**src/rtl/apb_arb_pkg.sv**
```systemverilog
// Shared types and defaults for the APB command arbiter.
package apb_arb_pkg;

  typedef enum logic [3:0] {
    ST_IDLE  = 4'b0001,
    ST_ISSUE = 4'b0010,
    ST_WAIT  = 4'b0100,
    ST_RESP  = 4'b1000
  } arb_state_e;

  localparam logic [7:0] RD_FLAG = 8'h00;
  localparam logic [7:0] WR_FLAG = 8'h01;

  localparam int unsigned DEF_NUM_REQ        = 4;
  localparam int unsigned DEF_RW_WIDTH       = 8;
  localparam int unsigned DEF_ADDR_WIDTH     = 16;
  localparam int unsigned DEF_DATA_WIDTH     = 32;
  localparam int unsigned DEF_TIMEOUT_CYC    = 16;

  // Counter only needs to reach TIMEOUT_CYC-1; keep at least one bit.
  function automatic int unsigned tmo_cnt_w(input int unsigned cyc);
    return (cyc >= 2) ? $clog2(cyc) : 1;
  endfunction

  localparam int unsigned DEF_TMO_CNT_W = tmo_cnt_w(DEF_TIMEOUT_CYC);

endpackage

```
**src/rtl/apb_rr_pick.sv**
```systemverilog
// Combinational round-robin picker: first requester above last_gnt, wrapping.
module apb_rr_pick
  import apb_arb_pkg::*;
#(
  parameter int unsigned NUM_REQ = DEF_NUM_REQ,
  parameter int unsigned GNT_W   = $clog2(NUM_REQ)
) (
  input  logic [NUM_REQ-1:0] req,
  input  logic [GNT_W-1:0]   last_gnt,
  output logic [GNT_W-1:0]   gnt,
  output logic               any_req
);

  int unsigned idx;

  always_comb begin
    gnt     = '0;
    any_req = 1'b0;
    idx     = 0;
    for (int unsigned i = 1; i <= NUM_REQ; i++) begin
      idx = (32'(last_gnt) + i) % NUM_REQ;
      if (!any_req && req[idx]) begin
        gnt     = GNT_W'(idx);
        any_req = 1'b1;
      end
    end
  end

endmodule

```
**src/rtl/apb_cmd_arbiter.sv**
```systemverilog
// Round-robin sharing of one APB command master among NUM_REQ requesters,
// with completion monitoring and a per-transfer timeout.
module apb_cmd_arbiter
  import apb_arb_pkg::*;
#(
  parameter int unsigned NUM_REQ        = DEF_NUM_REQ,
  parameter int unsigned CMD_RW_WIDTH   = DEF_RW_WIDTH,
  parameter int unsigned CMD_ADDR_WIDTH = DEF_ADDR_WIDTH,
  parameter int unsigned CMD_DATA_WIDTH = DEF_DATA_WIDTH,
  parameter int unsigned CMD_WIDTH      = CMD_RW_WIDTH + CMD_ADDR_WIDTH + CMD_DATA_WIDTH,
  parameter int unsigned TIMEOUT_CYC    = DEF_TIMEOUT_CYC
) (
  input  logic                         pclk_i,
  input  logic                         prst_n_i,
  input  logic [NUM_REQ-1:0]           req_vld_i,
  input  logic [NUM_REQ*CMD_WIDTH-1:0] req_cmd_i,
  output logic [NUM_REQ-1:0]           req_rdy_o,
  output logic [NUM_REQ-1:0]           rsp_vld_o,
  output logic [CMD_DATA_WIDTH-1:0]    rsp_data_o,
  output logic                         rsp_err_o,
  output logic [CMD_WIDTH-1:0]         m_cmd_o,
  output logic                         m_cmd_vld_o,
  input  logic                         m_cmd_rdy_i,
  input  logic                         apb_psel_i,
  input  logic                         apb_penable_i,
  input  logic                         apb_pready_i,
  input  logic                         apb_pslverr_i,
  input  logic [CMD_DATA_WIDTH-1:0]    apb_prdata_i,
  output logic                         busy_o
);

  localparam int unsigned      GNT_W    = $clog2(NUM_REQ);
  localparam int unsigned      CNT_W    = tmo_cnt_w(TIMEOUT_CYC);
  localparam logic [CNT_W-1:0] CNT_LAST = CNT_W'(TIMEOUT_CYC - 1);

  arb_state_e                  state_q, state_d;
  logic [CMD_WIDTH-1:0]        cmd_buf_q, cmd_buf_d, cmd_sel;
  logic [GNT_W-1:0]            gnt_q, gnt_d, last_gnt_q, last_gnt_d, pick_gnt;
  logic                        pick_any;
  logic [CNT_W-1:0]            cnt_q, cnt_d;
  logic [CMD_DATA_WIDTH-1:0]   data_q, data_d;
  logic                        err_q, err_d;
  logic                        beat;

  apb_rr_pick #(
    .NUM_REQ (NUM_REQ),
    .GNT_W   (GNT_W)
  ) u_pick (
    .req      (req_vld_i),
    .last_gnt (last_gnt_q),
    .gnt      (pick_gnt),
    .any_req  (pick_any)
  );

  assign cmd_sel = req_cmd_i[32'(pick_gnt) * CMD_WIDTH +: CMD_WIDTH];
  assign beat    = apb_psel_i & apb_penable_i & apb_pready_i;

  always_comb begin
    state_d    = state_q;
    cmd_buf_d  = cmd_buf_q;
    gnt_d      = gnt_q;
    last_gnt_d = last_gnt_q;
    cnt_d      = cnt_q;
    data_d     = data_q;
    err_d      = err_q;
    req_rdy_o  = '0;
    unique case (state_q)
      ST_IDLE: begin
        if (pick_any) begin
          req_rdy_o[pick_gnt] = 1'b1;
          cmd_buf_d           = cmd_sel;
          gnt_d               = pick_gnt;
          state_d             = ST_ISSUE;
        end
      end
      ST_ISSUE: begin
        if (m_cmd_rdy_i) begin
          cnt_d   = '0;
          state_d = ST_WAIT;
        end
      end
      ST_WAIT: begin
        // A beat on the last allowed cycle still counts as a real completion.
        if (beat) begin
          data_d  = apb_prdata_i;
          err_d   = apb_pslverr_i;
          state_d = ST_RESP;
        end else if (cnt_q == CNT_LAST) begin
          data_d  = '0;
          err_d   = 1'b1;
          state_d = ST_RESP;
        end else begin
          cnt_d = cnt_q + 1'b1;
        end
      end
      ST_RESP: begin
        last_gnt_d = gnt_q;
        state_d    = ST_IDLE;
      end
      default: state_d = ST_IDLE;
    endcase
  end

  always_ff @(posedge pclk_i) begin
    if (!prst_n_i) begin
      state_q    <= ST_IDLE;
      cmd_buf_q  <= '0;
      gnt_q      <= '0;
      last_gnt_q <= GNT_W'(NUM_REQ - 1);
      cnt_q      <= '0;
      data_q     <= '0;
      err_q      <= 1'b0;
    end else begin
      state_q    <= state_d;
      cmd_buf_q  <= cmd_buf_d;
      gnt_q      <= gnt_d;
      last_gnt_q <= last_gnt_d;
      cnt_q      <= cnt_d;
      data_q     <= data_d;
      err_q      <= err_d;
    end
  end

  assign m_cmd_o     = cmd_buf_q;
  assign m_cmd_vld_o = (state_q == ST_ISSUE);
  assign rsp_vld_o   = (state_q == ST_RESP) ? (NUM_REQ'(1) << gnt_q) : '0;
  assign rsp_data_o  = data_q;
  assign rsp_err_o   = err_q;
  assign busy_o      = (state_q != ST_IDLE);

endmodule

```
**config.mk**
```make
export PLATFORM = ihp-sg13g2
export DESIGN_NAME = apb_cmd_arbiter
export DESIGN_NICKNAME = d
export VERILOG_FILES = /design/src/rtl/apb_arb_pkg.sv /design/src/rtl/apb_rr_pick.sv /design/src/rtl/apb_cmd_arbiter.sv
export SDC_FILE = /design/constraint.sdc
export NUM_CORES = 1
export LEC_CHECK = 0
export ABC_AREA = 1
export ABC_CLOCK_PERIOD_IN_PS = 4200
export BUFFER_PORTS_ARGS = -buffer_cell sg13g2_buf_2
export CAP_MARGIN = 30
export CORE_ASPECT_RATIO = 0.8
export CORE_UTILIZATION = 51
export CTS_CLUSTER_DIAMETER = 40
export DETAILED_ROUTE_END_ITERATION = 8
export PLACE_DENSITY_LB_ADDON = 0.12
export SETUP_SLACK_MARGIN = 0.02
export SYNTH_ARGS = -nofsm -noshare
export SYNTH_HDL_FRONTEND = slang
export SYNTH_SLANG_ARGS = --single-unit
```
**constraint.sdc**
```tcl
create_clock -name pclk_i -period 4.2 [get_ports pclk_i]
set_input_delay 0.42 -clock pclk_i [delete_from_list [all_inputs] [get_ports pclk_i]]
set_output_delay 0.42 -clock pclk_i [all_outputs]
set_load 0.005 [all_outputs]
```
==> results of run 1 <==
-- cells in the mapped netlist, types with 5 or more instances --
cell | count | share of area (%)
nand2_1 | 113 | 6.8
o21ai_1 | 46 | 3.5
buf_8 | 20 | 3.9
buf_2 | 19 | 1.4
a21oi_1 | 70 | 5.3
nor2b_1 | 54 | 4.1
inv_1 | 33 | 1.5
nand3_1 | 162 | 12
dfrbpq_1 | 101 | 41
a22oi_1 | 31 | 2.8
nor3_1 | 7 | 0.53
buf_1 | 26 | 1.6
a21oi_2 | 17 | 2.0
inv_2 | 5 | 0.30
nor2_2 | 28 | 2.5
nand2_2 | 13 | 1.2
nor2b_2 | 31 | 3.3
nor2_1 | 59 | 3.6
-- flip-flops by register name (all words and copies together) (netlist names) --
| signal | flops |
|---|---|
| m_cmd_o | 56 |
| gnt_q | 2 |
| rsp_data_o | 32 |
| rsp_err_o | 1 |
| cnt_q | 4 |
| state_q | 4 |
| last_gnt_q | 2 |
-- power breakdown --
part           switching [uW]  internal [uW]
combinational             325            288
clock                     303            578
sequential               39.3           1440
-- routing by layer --
layer   track usage (%)  up-vias  wire (um)
Metal1                -     3847          -
Metal2             31.2     3278      18200
Metal3             20.3      182      15600
Metal4            0.255       11       1130
Metal5            0.129        -        138
-- worst max-delay path: stages (launching register included) --
cell	delay [ns]
dfrbpq_1	0.31
inv_8	0.05
buf_1	0.14
nand2_2	0.05
nand2_2	0.06
nor2_2	0.11
nand4_1	0.15
nand3_1	0.19
buf_1	0.19
buf_1	0.23
nand2_1	0.21
nor2_1	0.08
buf_2	0.10
-- path summary, 6_finish.rpt --
kind,startpoint,end
worst min-delay path,cnt_q[2]$_SDFFE_PN0P_,cnt_q[2]$_SDFFE_PN0P_
worst min register to register,cnt_q[2]$_SDFFE_PN0P_,cnt_q[2]$_SDFFE_PN0P_
worst max register to register,last_gnt_q[0]$_SDFFE_PN1P_,m_cmd_o[45]$_SDFFE_PN0P_
worst max-delay path,last_gnt_q[0]$_SDFFE_PN1P_,req_rdy_o[3]
-- cell families (layout without fill, tap and decap cells) --
| logic type | after synthesis | count (layout) | share of synthesized area [%] |
|---|---|---|---|
| AOI/OAI and AO/OA | 165 | 165 | 13.7 |
| xor gates and xnor gates | 2 | 2 | 0.241 |
| buffers and inverters | 108 | 522 | 10.4 |
| DFF | 101 | 101 | 41.0 |
| other | 1 | 101 | 0.0602 |
| and+or+nand+nor | 472 | 472 | 34.6 |
-- final cells by class --
| type | instances | area share, % |
|---|---|---|
| Tie cell | 101 | 4.43 |
| Sequential cell | 101 | 29.9 |
| Multi-Input combinational cell | 639 | 35.4 |
| Timing Repair Buffer | 455 | 24.0 |
| Inverter | 39 | 1.41 |
| Clock inverter | 11 | 0.362 |
| Clock buffer | 17 | 4.53 |
-- metrics by stage --
step,instances,instance area [um^2],utilization [%],setup WS (ns),hold WS (ns)
final,1363,16500,70.9,1.59,0.288
after global routing,1363,16500,70.9,1.37,0.287
after CTS,1363,16500,70.9,1.54,0.291
after detailed placement,1335,15700,67.5,1.64,0.282
after global placement,1335,15700,67.5,1.78,0.271
after floorplan,949,12800,-,2.62,0.262
==> results.md, run 1 <==
- Outcome: finished with violations
- Failing checks: fanout limit
- Max Slew Vio Count: 0
- Area occupied by multi-input gates: 5860 um^2
- Syn-to-layout area delta: 37.2%
- Share of layout cells above drive strength 1: 35.1%
- CTS tree: done
- Crit end category: primary output
- R2R Setup Slk: 1.63 ns
- Max IR drop VDD: 8.55 mV
- # clock sinks: 101
- Register area share after synthesis: 41.0%
- H-tree Lvls: 4
- Avg Cell Area, Syn: 14.2 um^2
- Post-synthesis instance total: 849
- Post-CTS setup buffer count: 0
- GRT Total Usage: 12.7%
- Hold Buf Count CTS: 0
- Final number of setup-violating endpoints: 0
- Netlist cell types: 28
- GP Congestion: 0.604
- Routed wire per std cell: 25.7 um
- GRT overflow: 0
- FP Rows: 36
- Post-DP HPWL: 29500 um
- PD cells: 180 nW/um^2
- Pins over their fanout limit: 1
- Min-delay worst type: reg -> reg
- Pin count of the biggest net entering global routing: 17
- Period utilisation layout: 62.1%
- Die outline height: 173 um
- Core Region: 23300 um^2
- First-pass GRT wire length: 51300 um
- Number of global-route vias before repair: 7618
- FF/Latch Area: 4950 um^2
- First DRT Iteration DRCs: 380
- Total power: 2970 uW
- Post-Synthesis Cell Area: 12100 um^2
- Routed WL: 35100 um
- Max cap viols: 0
- Initial antenna violation count: 0
- #FFs+latches synth: 101
- Drt pass-1 iters: 4
- FILL cells: 1225
- Most common library cell in the layout ignoring fill and taps: buf_2
- Vias/cell: 5.37
- Post_cts resized: 0
- Via count: 7318
- Die Wd: 207 um
- Worst-path clk slew: 0.03 ns
- Achievable Freq: 384 MHz
- Clock buffer depth: 2
- Initial Utilization: 51.7%
- Slew @ Worst Pin: 0.455 ns
- Routed Antenna Nets: 0
- Worst Skew: 0.00501 ns
- Critical path arrival: 2.19 ns
- Top Ports: 366
- Top_reg_cell synth: dfrbpq_1
- Crit Path Max Fanout: 8
- Setup TNS: 0 ns
- Slew Limit Headroom: 81.8%
- Required @ worst endpoint: 3.78 ns
- Leakage: 0.518 uW
- Final nets: 1621
- CTS Buf Count: 17
- RSZ-0062 raised after global routing: no
- Critical path launch point type: flip-flop
- Remaining DRCs: 0
- Die area: 35700 um^2
- Root Driver: buf_8
- Synth warnings: 1
- R2R depth: 15
- Most frequent cells in the layout: buf_2 (365), nand3_1 (162), nand2_1 (113)
- Worst hold stages: 2
- Min cycle time layout: 2.61 ns
- Inserted Diodes: 0
- Tap Cells: 0
- Crit Path Class: reg -> out
- Clock Latency Late Sink: 0.30 ns
- Final Hold Fails: 0
- Port buffer count: 365
No activity file was read; power rests on OpenSTA's default activity.
==> run 2, diff against run 1 <==
- ABC_CLOCK_PERIOD_IN_PS: 4200 -> 2450
- CORE_UTILIZATION: 51 -> 49
- clock period: 4.2 -> 2.45 ns (I/O delays scaled with it)
==> run 2 against run 1 <==
Against the previous run:
- the run still ends with fanout limit unresolved
- routed wire length grew 1.8%
- critical path type unchanged
- non-clock buffer count grew 12
- power grew 72%
- combinational power grew 73%
- first-iteration DRC count shrank 0.79%
- final area grew 0.54%
- highest routed layer is now Metal4
- sequential share of layout area shrank 0.16 points
==> results.md, run 2 (same netlist as run 1, synthesis figures left out) <==
- Outcome: finished with violations (unchanged)
- Failing checks: fanout limit (unchanged)
- Core Region: 23800 um^2 (was 23300 um^2)
- Root Driver: buf_8 (unchanged)
- Drt pass-1 iters: 4 (unchanged)
- Hold Buf Count CTS: 0 (unchanged)
- CP startpoint: last_gnt_q[0]$_SDFFE_PN1P_ (unchanged)
- # clock sinks: 101 (unchanged)
- Tap Cells: 0 (unchanged)
- Slew @ Worst Pin: 0.412 ns (was 0.455 ns)
- Hold EP: rsp_err_o$_SDFFE_PN0P_ (was cnt_q[2]$_SDFFE_PN0P_)
- RSZ-0062 raised after global routing: no (unchanged)
- Most common library cell in the layout ignoring fill and taps: buf_2 (unchanged)
- Metal4 routed WL: 639 um (was 1130 um)
- PD cells: 307 nW/um^2 (was 180 nW/um^2)
- Post-DP HPWL: 30200 um (was 29500 um)
- Crit path cell chain: buf_1 -> nand2_1 -> nand2_2 -> inv_1 -> nand2_1 -> nand2_1 -> nand2_1 -> nand3_1 -> nand2_2 -> buf_1 -> nand2_1 -> nor2_1 -> buf_2 (was inv_8 -> buf_1 -> nand2_2 -> nand2_2 -> nor2_2 -> nand4_1 -> nand3_1 -> buf_1 -> buf_1 -> nand2_1 -> nor2_1 -> buf_2)
- Port buffer count: 365 (unchanged)
- Inserted Diodes: 0 (unchanged)
- Leakage: 0.540 uW (was 0.518 uW)
- Period utilisation layout: 89.1%
- FILL cells: 1272 (was 1225)
- Vias/cell: 5.29 (was 5.37)
- Critical path launch point type: flip-flop (unchanged)
- Design area: 16600 um^2 (was 16500 um^2)
- Worst hold stages: 3 (was 2)
- Pin count of the biggest net entering global routing: 17 (unchanged)
- Required @ worst endpoint: 2.20 ns (was 3.78 ns)
- Initial antenna violation count: 0 (unchanged)
- R2R depth: 17 (was 15)
- Min-delay worst type: in -> reg (was reg -> reg)
- Max cap viols: 0 (unchanged)
- Via count: 7272 (was 7318)
- Post_cts resized: 0 (unchanged)
- First-pass GRT wire length: 53000 um (was 51300 um)
- Final nets: 1633 (was 1621)
- First DRT Iteration DRCs: 377 (was 380)
- Die Wd: 210 um (was 207 um)
- GP Congestion: 0.610 (was 0.604)
- Setup TNS: 0 ns (unchanged)
- Placed Area: 15800 um^2 (was 15700 um^2)
- Crit-path slowest cell: dfrbpq_1 (unchanged)
- Top Ports: 366 (unchanged)
- Worst r2r dst: m_cmd_o[14]$_SDFFE_PN0P_ (was m_cmd_o[45]$_SDFFE_PN0P_)
- CP dominant cell by count: nand2_1 (was buf_1)
- Top delay family on crit path: simple AND/OR/NAND/NOR gates (unchanged)
- Number of global-route vias before repair: 7641 (was 7618)
- Routed WL: 35700 um (was 35100 um)
- Final number of setup-violating endpoints: 0 (unchanged)
- CTS Buf Count: 17 (unchanged)
- H-tree Lvls: 4 (unchanged)
- Syn-to-layout area delta: 37.9% (was 37.2%)
- FF/Latch Area: 4950 um^2 (unchanged)
- Critical path arrival: 1.94 ns (was 2.19 ns)
- Pins over their fanout limit: 1 (unchanged)
- Bufs and invs on worst path: 4 (was 5)
- Max Slew Vio Count: 0 (unchanged)
- Routed Antenna Nets: 0 (unchanged)
- Worst Skew: 0.00339 ns (was 0.00501 ns)
- CTS tree: done (unchanged)
- WHS: 0.131 ns (was 0.288 ns)
- Final Hold Fails: 0 (unchanged)
- Crit Path Class: reg -> out (unchanged)
- Initial Utilization: 50.7% (was 51.7%)
- Min cycle time layout: 2.18 ns
- R2R Setup Slk: 0.36 ns (was 1.63 ns)
- Slew Limit Headroom: 83.6% (was 81.8%)
- GRT Total Usage: 12.6% (was 12.7%)
- Remaining DRCs: 0 (unchanged)
- Reg-to-Reg Start: last_gnt_q[0]$_SDFFE_PN1P_ (unchanged)
- Die outline height: 175 um (was 173 um)
- Worst-path clk slew: 0.03 ns (about the same)
- Share of layout cells above drive strength 1: 34.8% (was 35.1%)
- Die area: 36900 um^2 (was 35700 um^2)
- Max IR drop VDD: 12.8 mV (was 8.55 mV)
- Most frequent cells in the layout: buf_2 (366), nand3_1 (162), nand2_1 (113) (was buf_2 (365), nand3_1 (162), nand2_1 (113))
- Crit Path Max Fanout: 8 (unchanged)
- Crit end category: primary output (unchanged)
- Hold Startpoint: apb_pslverr_i (was cnt_q[2]$_SDFFE_PN0P_)
- Metal3 WL post-DR: 16300 um (was 15600 um)
- Post-CTS setup buffer count: 0 (unchanged)
- Crit-path max cell delay: 0.31 ns (about the same)
- Metal2 WL: 18700 um (was 18200 um)
- Area occupied by multi-input gates: 5860 um^2 (unchanged)
- FP Rows: 36 (unchanged)
- Clock Latency Late Sink: 0.29 ns (was 0.30 ns)
- GRT overflow: 0 (unchanged)
- Achievable Freq: 458 MHz
- Routed wire per std cell: 26.0 um (was 25.7 um)
- Max FFs per register: 56 (unchanged)
- Clock buffer depth: 2 (unchanged)
## run 2: cell count changes in the layout (fill, tap and decap cells not counted)
| cell | before | now |
|---|---|---|
| buf_1 | 90 | 101 |
| buf_2 | 365 | 366 |
## run 2: how the worst max path moves through the flow
stage                     slack (ns)  cells after the start                        to
after floorplan                 1.09                     14  m_cmd_o[48]$_SDFFE_PN0P_
after global placement          0.47                     15  m_cmd_o[48]$_SDFFE_PN0P_
after detailed placement        0.39                     17  m_cmd_o[14]$_SDFFE_PN0P_
after CTS                       0.25                     13              req_rdy_o[3]
after global routing            0.09                     13              req_rdy_o[3]
final                           0.27                     13              req_rdy_o[3]
## run 2: worst reg2reg max path, stage by stage (launching register included)
cell and delay [ns]:
dfrbpq_1 0.31, buf_1 0.23, nand2_1 0.09, nand2_2 0.06, inv_1 0.04, nand2_1 0.04, nand2_1 0.05, nand2_1 0.05
nand3_1 0.08, nand2_2 0.10, buf_1 0.17, buf_1 0.18, buf_1 0.15, buf_1 0.16, nand3_1 0.10, nand3_1 0.07
nor2b_2 0.04, nor2_2 0.05
## run 2: through the flow
stage / cells / total power (uW) / setup WS [ns] / util (%)
2_1_floorplan: 949 / 3180 / 1.09 / -
3_3_place_gp: 1347 / 3590 / 0.468 / 66.6
3_5_place_dp: 1347 / 3610 / 0.394 / 66.6
4_1_cts: 1375 / 5130 / 0.250 / 70.0
5_1_grt: 1375 / 5310 / 0.0919 / 70.0
6_report: 1375 / 5110 / 0.266 / 70.0
## run 2: final cells by class
| cell class | instances | area share, % |
|---|---|---|
| clock buffer | 17 | 4.51 |
| timing repair buffer | 467 | 24.4 |
| tie | 101 | 4.41 |
| inverter | 39 | 1.41 |
| clock inverter | 11 | 0.360 |
| sequential | 101 | 29.7 |
| multi-input combinational | 639 | 35.2 |
## run 2: layer usage
metal,track usage (%),part of all wire [%],vias to the layer above
Metal4,0,1.8,0
Metal5,0,0,-
Metal2,30.2,53,3263
Metal3,21.2,46,133
Metal1,-,-,3876
## run 2: where the power goes
group / switching, uW / total, uW / internal, uW
combinational: 563 / 1060 / 502
clock: 514 / 1500 / 990
sequential: 66.1 / 2540 / 2470
total: 1140 / 5110 / 3960
==> run 3, diff against run 2 <==
- ABC_AREA: 1 -> unset
- CORE_UTILIZATION: 49 -> 51
==> run 3 against run 2 <==
Against the previous run:
- the flow still finishes with violations (fanout limit)
- die area is 12% higher
- sequential power about the same
- critical path depth shrank 7
- sequential cell count stayed put
- final area is 14% higher
- combinational power decreased by 5%
==> results.md, run 3 <==
- Outcome: finished with violations (unchanged)
- Clock buffer depth: 2 (unchanged)
- First-pass GRT wire length: 65400 um (was 53000 um)
- Max cap viols: 0 (unchanged)
- Final Non-Filler Cells: 1502 (was 1375)
- Dominant cells by area after synthesis: dfrbpq_1 (34%), a221oi_1 (17%), o21ai_1 (7.7%) (was dfrbpq_1 (41%), nand3_1 (12%), nand2_1 (6.8%))
- Crit-path slowest cell: nor2b_1 (was dfrbpq_1)
- Slew Limit Headroom: 78.3% (was 83.6%)
- GRT Total Usage: 13.9% (was 12.6%)
- Most frequent cells in the layout: buf_2 (369), a221oi_1 (171), buf_1 (170) (was buf_2 (366), nand3_1 (162), nand2_1 (113))
- Failing checks: fanout limit (unchanged)
- Final nets: 1760 (was 1633)
- Final Hold Fails: 0 (unchanged)
- Count leader, synth: a221oi_1 (was nand3_1)
- Root Driver: buf_8 (unchanged)
- Min-delay worst type: in -> reg (unchanged)
- Max FFs per register: 56 (unchanged)
- Most common library cell in the layout ignoring fill and taps: buf_2 (unchanged)
- FILL cells: 1434 (was 1272)
- First DRT Iteration DRCs: 789 (was 377)
- Drt pass-1 iters: 5 (was 4)
- Top Ports: 366 (unchanged)
- Min cycle time layout: 1.88 ns (was 2.18 ns)
- Bufs and invs on worst path: 2 (was 4)
- Die Wd: 223 um (was 210 um)
- Share of layout cells above drive strength 1: 27.4% (was 34.8%)
- CTS tree: done (unchanged)
- Avg Cell Area, Syn: 14.9 um^2 (was 14.2 um^2)
- Post-CTS setup buffer count: 0 (unchanged)
- Vias/cell: 6.25 (was 5.29)
- Routed wire per std cell: 30.2 um (was 26.0 um)
- Worst Skew: 0.0162 ns (was 0.00339 ns)
- Hold Buf Count CTS: 0 (unchanged)
- #FFs+latches synth: 101 (unchanged)
- Post-synth top area share: 34.4% (was 41.0%)
- Crit Path Max Fanout: 7 (was 8)
- Core Region: 27600 um^2 (was 23800 um^2)
- Crit-path max cell delay: 0.36 ns (was 0.31 ns)
- Top_reg_cell synth: dfrbpq_1 (unchanged)
- Crit path cell chain: nor2_2 -> nand3_1 -> nor2b_1 -> buf_1 -> and2_1 -> buf_2 (was buf_1 -> nand2_1 -> nand2_2 -> inv_1 -> nand2_1 -> nand2_1 -> nand2_1 -> nand3_1 -> nand2_2 -> buf_1 -> nand2_1 -> nor2_1 -> buf_2)
- GRT overflow: 0 (unchanged)
- Clock Latency Late Sink: 0.31 ns (was 0.29 ns)
- Pins over their fanout limit: 1 (unchanged)
- Reg-to-Reg Start: last_gnt_q[1]$_SDFFE_PN1P_ (was last_gnt_q[0]$_SDFFE_PN1P_)
- Top delay family on crit path: simple AND/OR/NAND/NOR gates (unchanged)
- Crit Path Class: reg -> out (unchanged)
- Die outline height: 185 um (was 175 um)
- CP startpoint: state_q[1]$_SDFFE_PN0P_ (was last_gnt_q[0]$_SDFFE_PN1P_)
- FP Rows: 39 (was 36)
- WHS: 0.103 ns (was 0.131 ns)
- Post_cts resized: 0 (unchanged)
- Setup TNS: 0 ns (unchanged)
- RSZ-0062 raised after global routing: no (unchanged)
- Critical path launch point type: flip-flop (unchanged)
- Crit end category: primary output (unchanged)
- Leakage: 0.650 uW (was 0.540 uW)
- Initial antenna violation count: 0 (unchanged)
- Hold Startpoint: m_cmd_rdy_i (was apb_pslverr_i)
- Register area share after synthesis: 34.4% (was 41.0%)
- Number of global-route vias before repair: 9366 (was 7641)
- Via count: 9391 (was 7272)
- Tap Cells: 0 (unchanged)
- Inserted Diodes: 0 (unchanged)
- Die area: 41200 um^2 (was 36900 um^2)
- # clock sinks: 101 (unchanged)
- Initial Utilization: 52.1% (was 50.7%)
- Max IR drop VDD: 5.98 mV (was 12.8 mV)
- Post-synthesis instance total: 967 (was 849)
- Design area: 19000 um^2 (was 16600 um^2)
- Critical path arrival: 1.64 ns (was 1.94 ns)
- PD cells: 268 nW/um^2 (was 307 nW/um^2)
- Pin count of the biggest net entering global routing: 17 (unchanged)
- Post-Synthesis Cell Area: 14400 um^2 (was 12100 um^2)
- Yosys top cell by area: dfrbpq_1 (unchanged)
- H-tree Lvls: 4 (unchanged)
- FF/Latch Area: 4950 um^2 (unchanged)
- CTS Buf Count: 17 (unchanged)
- GP Congestion: 0.597 (was 0.610)
- Post-layout util: 68.7% (was 70.0%)
- Max Slew Vio Count: 0 (unchanged)
- Placed Area: 18100 um^2 (was 15800 um^2)
- Commonest cells in the netlist: a221oi_1 (171), o21ai_1 (122), dfrbpq_1 (101), inv_1 (67), nor2b_1 (63) (was nand3_1 (162), nand2_1 (113), dfrbpq_1 (101), a21oi_1 (70), nor2_1 (59))
- Worst-path clk slew: 0.03 ns (about the same)
- Slew @ Worst Pin: 0.543 ns (was 0.412 ns)
- Syn-to-layout area delta: 31.8% (was 37.9%)
- Period utilisation layout: 76.8% (was 89.1%)
- Area occupied by multi-input gates: 7510 um^2 (was 5860 um^2)
- Required @ worst endpoint: 2.20 ns (about the same)
- Routed WL: 45300 um (was 35700 um)
- Placed cells: 1474 (was 1347)
- Netlist cell types: 33 (was 28)
- Post-DP HPWL: 37600 um (was 30200 um)
- Final number of setup-violating endpoints: 0 (unchanged)
- Synth warnings: 1 (unchanged)
- Achievable Freq: 531 MHz (was 458 MHz)
- R2R Setup Slk: 0.74 ns (was 0.36 ns)
- Port buffer count: 365 (unchanged)
- Routed Antenna Nets: 0 (unchanged)
- Remaining DRCs: 0 (unchanged)
## run 3: cell families after synthesis
family / count (synthesis) / share of synthesized area [%]
buffers and inverters: 200 / 13.3
flip-flops: 101 / 34.4
AND/OR/NAND/NOR: 211 / 14.3
multiplexers: 2 / 0.252
other: 1 / 0.0505
AO/OA/AOI/OAI: 452 / 37.7
## run 3: worst paths after layout
check                                                    to  cells after the start
worst max-delay path                           req_rdy_o[0]                      6
worst min-delay path                  cnt_q[3]$_SDFFE_PN0P_                      2
worst max register to register      m_cmd_o[8]$_SDFFE_PN0P_                      8
worst min register to register  rsp_data_o[25]$_SDFFE_PN0P_                      2
## run 3: final cells by class
cell class | instances | area share (%)
Sequential cell | 101 | 26.1
Multi-Input combinational cell | 665 | 39.6
Clock buffer | 17 | 3.95
Timing Repair Buffer | 539 | 24.2
Inverter | 68 | 1.98
Clock inverter | 11 | 0.316
Tie cell | 101 | 3.87
## run 3: per-stage QoR
step	setup WS [ns]	power [uW]
floorplan	1.21	3110
global placement	0.657	3520
detailed placement	0.606	3540
CTS	0.507	5080
global route	0.338	5270
finish	0.567	5080
## run 3: metal layers
layer	part of all wire [%]	up-vias	global-route usage (%)	routed length [um]
Metal5	0.64	-	0.274	291
Metal4	5.1	16	0.480	2290
Metal3	45	364	22.9	20500
Metal2	49	4318	33.1	22300
Metal1	-	4693	-	-
## run 3: power by group
part	switching, uW	total [uW]	internal [uW]
combinational	573	1010	440
clock	544	1540	993
sequential	67.6	2530	2460
